--- src/rtl/oam_dma.sv ---
`default_nettype none
// ============================================================================
// Module   : oam_dma
// Purpose  : Sprite-DMA sequencer and memory-port arbiter. A CPU write to
//            DMA_REG stalls the CPU, copies 256 bytes from page {page,8'h00}
//            into PPU OAM, then hands the memory ports back to the CPU.
// Revision : 1.0 - initial release
// ----------------------------------------------------------------------------
// Build option:
//   OAM_DMA_ALIGN_EN  when defined, a transfer triggered on an odd (parity==1)
//                     cycle inserts one extra ALIGN cycle (514 stall cycles
//                     instead of 513).
// Ports:
//   clk, reset                 system clock, synchronous active-high reset
//   cpu_raddr/cpu_wen/
//   cpu_waddr/cpu_wdata        CPU memory requests (mirrored while idle)
//   cpu_stall                  high while the transfer owns memory
//   mem_raddr/mem_rdata        shared memory read port (rdata registered,
//                              one cycle of latency)
//   mem_wen/mem_waddr/
//   mem_wdata                  shared memory write port
//   oam_wen/oam_addr/oam_wdata OAM byte write interface
// ============================================================================
module oam_dma #(
    parameter logic [15:0] DMA_REG = 16'h4014
) (
    input  logic        clk,
    input  logic        reset,
    input  logic [15:0] cpu_raddr,
    input  logic        cpu_wen,
    input  logic [15:0] cpu_waddr,
    input  logic [7:0]  cpu_wdata,
    output logic        cpu_stall,
    output logic [15:0] mem_raddr,
    input  logic [7:0]  mem_rdata,
    output logic        mem_wen,
    output logic [15:0] mem_waddr,
    output logic [7:0]  mem_wdata,
    output logic        oam_wen,
    output logic [7:0]  oam_addr,
    output logic [7:0]  oam_wdata
);

    typedef enum logic [2:0] {
        S_IDLE  = 3'd0,
        S_DUMMY = 3'd1,
`ifdef OAM_DMA_ALIGN_EN
        S_ALIGN = 3'd2,
`endif
        S_READ  = 3'd3,
        S_WRITE = 3'd4
    } state_t;

    state_t      state_q;
    logic [7:0]  page_q;
    logic [7:0]  idx_q;
`ifdef OAM_DMA_ALIGN_EN
    logic        parity_q;   // free-running cycle parity
    logic        align_q;    // parity captured on the trigger edge
`endif

    logic w_trigger;
    logic w_busy;

    assign w_trigger = cpu_wen && (cpu_waddr == DMA_REG);
    assign w_busy    = (state_q != S_IDLE);

    always_ff @(posedge clk) begin
        if (reset) begin
            state_q  <= S_IDLE;
            page_q   <= 8'h00;
            idx_q    <= 8'h00;
`ifdef OAM_DMA_ALIGN_EN
            parity_q <= 1'b0;
            align_q  <= 1'b0;
`endif
        end else begin
`ifdef OAM_DMA_ALIGN_EN
            parity_q <= ~parity_q;
`endif
            case (state_q)
                S_IDLE: begin
                    if (w_trigger) begin
                        page_q  <= cpu_wdata;
                        idx_q   <= 8'h00;
                        state_q <= S_DUMMY;
`ifdef OAM_DMA_ALIGN_EN
                        align_q <= parity_q;
`endif
                    end
                end
                S_DUMMY: begin
`ifdef OAM_DMA_ALIGN_EN
                    state_q <= align_q ? S_ALIGN : S_READ;
`else
                    state_q <= S_READ;
`endif
                end
`ifdef OAM_DMA_ALIGN_EN
                S_ALIGN: state_q <= S_READ;
`endif
                S_READ:  state_q <= S_WRITE;
                S_WRITE: begin
                    // idx wraps to zero on exit only; page is never incremented
                    idx_q <= idx_q + 8'd1;
                    if (idx_q == 8'hFF) begin
                        state_q <= S_IDLE;
                    end else begin
                        state_q <= S_READ;
                    end
                end
                default: state_q <= S_IDLE;
            endcase
        end
    end

    // Ports mirror the CPU while idle; during a transfer the read address is
    // the DMA pointer and CPU writes are suppressed.
    always_comb begin
        cpu_stall = w_busy;
        mem_raddr = w_busy ? {page_q, idx_q} : cpu_raddr;
        mem_wen   = w_busy ? 1'b0 : cpu_wen;
        mem_waddr = cpu_waddr;
        mem_wdata = cpu_wdata;
        oam_wen   = 1'b0;
        oam_addr  = 8'h00;
        oam_wdata = 8'h00;
        if (state_q == S_WRITE) begin
            oam_wen   = 1'b1;
            oam_addr  = idx_q;
            oam_wdata = mem_rdata;   // byte requested in the preceding READ
        end
    end

endmodule
`default_nettype wire

--- config.mk ---
export PLATFORM = asap7
export DESIGN_NAME = oam_dma
export DESIGN_NICKNAME = d
export VERILOG_FILES = /design/src/rtl/oam_dma.sv
export SDC_FILE = /design/constraint.sdc
export NUM_CORES = 1
export LEC_CHECK = 0
export ABC_CLOCK_PERIOD_IN_PS = 230
export BUFFER_PORTS_ARGS = -buffer_cell BUFx2_ASAP7_75t_R
export CAP_MARGIN = 20
export CORE_MARGIN = 1
export CORE_UTILIZATION = 44
export CORNER = BC
export DETAILED_ROUTE_END_ITERATION = 12
export GPL_TIMING_DRIVEN = 0
export PLACE_DENSITY = 0.8
export SETUP_SLACK_MARGIN = 20.0
export SYNTH_ARGS = -nofsm -noshare
export SYNTH_HDL_FRONTEND = slang
export SYNTH_SLANG_ARGS = --single-unit
--- constraint.sdc ---
# times in ps, capacitances in fF
create_clock -name clk -period 230 [get_ports clk]
set_input_delay 23 -clock clk [delete_from_list [all_inputs] [get_ports clk]]
set_output_delay 23 -clock clk [all_outputs]
set_load 10 [all_outputs]
==> metrics.yaml <==
post-route-period-util: 0.904
worst-endpoint-arrival_ps: 185
min_path_cells: 2
cpPeakStageDelay_ps: 53
netlist-cell-type-count: 24
sequential_cell_area_sq_um: 5.57
dr.pass1.iters: 3
netlist_instances: 192
sw_frac_of_total: 0.362
yosys_warnings: 1
fp-row-count: 25
placement.io_buffers: 109
antenna_cells: 0
clock_tree.buffer_depth: 2
power_frac_comb: 0.382
synth.cell_area_sq_um: 21.3
floorplan.initialDensity: 0.457
core-area_sq_um: 46.7
synth_seq_area_share: 0.260
finalSetupViolations: 0
ios: 110
fin_ws_ps: 22.1
detailed_placement_hpwl_um: 451
postSynthNetCount: 243
synth_fa_ha_area_frac: 0
seq_power_share: 0.412
wl_per_cell_um: 1.52
r2r_slack_ps: 29
r2r_start: "state_q[0]$_SDFFE_PP0P_"
timing.fmax_mhz: 4810
first_pass_grt_wire_length_um: 866
number_of_global_route_vias_before_repair: 2034
timing.reg2reg.worst_path_depth: 7
timing.critical_path.buf_inv: 2
vdd_drop_max_mv: 2.40
crit_path_start_kind: "register"
num_vias: 2081
p_switching_uw: 109
placed_area_sq_um: 30.7
leading_area_contributor_after_synthesis: "DFFHQNx1_ASAP7_75t_R"
die_width_um: 8.97
gr-usage-all-layers: 0.0841
cts_max_level: 1
synth_compound_gate_area_share: 0.283
total_power_uw: 300
synthesis_to_layout_area_growth_pct: 54.2
cts.sinks: 19
grt_max_degree: 11
synth-seq-cells: 19
worst_path_max_delay_cell: "DFFHQNx2_ASAP7_75t_R"
synth_simple_gate_area_share: 0.293
design_area_sq_um: 32.9
power_report.internal_total_uw: 191
power.share.clock: 0.206
min_from: "cpu_wdata[2]"
maxSlewViolCount: 0
synth_comb_area_leader: "simple AND/OR/NAND/NOR gates"
tns_ps: 0
final.fill_count: 274
hold_end: "page_q[2]$_SDFFE_PP0P_"
criticalPathCategory: "register to output port"
die_height_um: 8.97
antenna_violating_nets_remaining: 0
multi_input_area_sq_um: 12.3
synth_xor_xnor_area_share: 0
tritoncts: "done"
timing.final.crit_period_ps: 208
clk-insertion-delay-late_ps: 34
run_status: "complete, no violations"
first_iter_violations: 34
critical_path_required_ps: 207
leakage_uw: 0.0231
netlist.area_leader.share: 0.260
post-route-drc-count: 0
clock-skew-final_ps: 3.05
hp-class: "input port to register"
power.density_nw_per_um2: 9110
grt-ovfl-total: 0
syn-mean-instance-area_sq_um: 0.111
clk_transition_reported_paths_ps: 24
series_of_cell_instances_along_the_critical_path: "AND3x4 -> BUFx12f -> AND2x2 -> AO21x1 -> BUFx6f"
clk_root_buffer_cell: "BUFx2_ASAP7_75t_R"
max-slew-margin-rel: 0.884
crit_path_max_fanout: 10
unrepaired_setup_endpoints_after_global_routing: "yes"
cp_num_cells: 5
cts_inserted_buffers: 3
synth.area.top_cells: "DFFHQNx1_ASAP7_75t_R, BUFx2_ASAP7_75t_R, AND2x2_ASAP7_75t_R"
totalWireLength_um: 552
critical_path.top_delay_family: "flip-flops"
critPathCaptureType: "output port"
design.final.nets: 364
gp_congestion: 0.529
detailedPlace.worstSlack_ps: 25.1
finalHoldViolCount: 0
drive_above_1_share: 0.676
cap_viol_max_count: 0
worst-slew-pin-transition_ps: 37.0
die-area_sq_um: 80.4
viasPerCell: 5.75
final.hold.worst_slack_ps: 8.19
r2r_end: "page_q[5]$_SDFFE_PP0P_"
## registers in the layout, indices dropped and copies added, names as in the netlist
name	count
idx_q	8
page_q	8
state_q	3
## area by class of cell
class | instances | share of cell area
multi-input cells | 123 | 0.375
repair buffers | 116 | 0.285
flip-flops and latches | 19 | 0.169
plain buffers | 38 | 0.0997
well taps | 50 | 0.0443
inverters | 12 | 0.0177
clock buffers | 4 | 0.00886
## timing repair
item | CTS | global route
setup buffers | 3 | 3
hold buffers | 0 | 0
gates resized for setup | 32 | 20
setup endpoints to repair | 34 | 30
pin swaps | 1 | 2
gates cloned | 1 | 0
endpoints found under the hold margin | 0 | 0
## per-stage QoR
| stage | cells | utilization |
|---|---|---|
| after floorplan | 192 | - |
| after global placement | 351 | 0.659 |
| after detailed placement | 351 | 0.659 |
| after CTS | 359 | 0.685 |
| after global routing | 362 | 0.705 |
| final | 362 | 0.705 |
## Yosys cell counts
cell type and count:
BUFx6f_ASAP7_75t_R 2, NOR3x1_ASAP7_75t_R 1, NOR2x1_ASAP7_75t_R 17, OR4x1_ASAP7_75t_R 4, OA211x2_ASAP7_75t_R 14, OAI21x1_ASAP7_75t_R 14, OR3x1_ASAP7_75t_R 6, AND3x4_ASAP7_75t_R 1
BUFx2_ASAP7_75t_R 34, OA33x2_ASAP7_75t_R 1, INVx4_ASAP7_75t_R 1, AO32x1_ASAP7_75t_R 1, AND2x2_ASAP7_75t_R 19, OR2x2_ASAP7_75t_R 7, NAND2x1_ASAP7_75t_R 7, BUFx3_ASAP7_75t_R 2
OA21x2_ASAP7_75t_R 6, AOI21x1_ASAP7_75t_R 2, AND5x1_ASAP7_75t_R 1, AOI211x1_ASAP7_75t_R 1, INVx1_ASAP7_75t_R 11, AO21x1_ASAP7_75t_R 17, DFFHQNx1_ASAP7_75t_R 19, OR5x1_ASAP7_75t_R 4
## layer usage
metal | wire length [um] | GRT usage
M7 | 0 | 0
M6 | 0 | 0
M5 | 31 | 0.0357
M4 | 109 | 0.0682
M3 | 226 | 0.151
M2 | 185 | 0.162
## power groups by stage
stage          Sequential [uW]  Combinational, uW  Clock [uW]
2_1_floorplan              129               71.1           0
3_5_place_dp               129                111           0
5_1_grt                    124                117        64.9
4_1_cts                    123                114        61.4
3_3_place_gp               129                111           0
6_report                   123                115        61.7
## worst max-delay path by stage
stage / startpoint / to
4_1_cts: state_q[2]$_SDFFE_PP0P_ / mem_raddr[9]
2_1_floorplan: state_q[0]$_SDFFE_PP0P_ / oam_addr[1]
3_5_place_dp: state_q[0]$_SDFFE_PP0P_ / oam_addr[5]
6_report: state_q[1]$_SDFFE_PP0P_ / mem_raddr[1]
3_3_place_gp: state_q[0]$_SDFFE_PP0P_ / oam_addr[1]
5_1_grt: state_q[2]$_SDFFE_PP0P_ / mem_raddr[11]
## cell usage in the layout (no fill, tap or decap), drive strengths merged
cell type	instances
AND3	1
OR3	6
OR5	4
OAI21	14
DFFHQN	19
NOR2	17
OA21	6
OR2	7
NOR3	1
BUF	158
INV	12
OA33	1
AOI211	1
AO21	17
AOI21	2
OA211	14
AO32	1
AND5	1
OR4	4
AND2	19
NAND2	7
## kinds of logic after synthesis
family,Yosys count
and+or+nand+nor,67
AOI/OAI and AO/OA,56
DFF,19
buffers and inverters,50
Power figures use the tool's default switching activity.
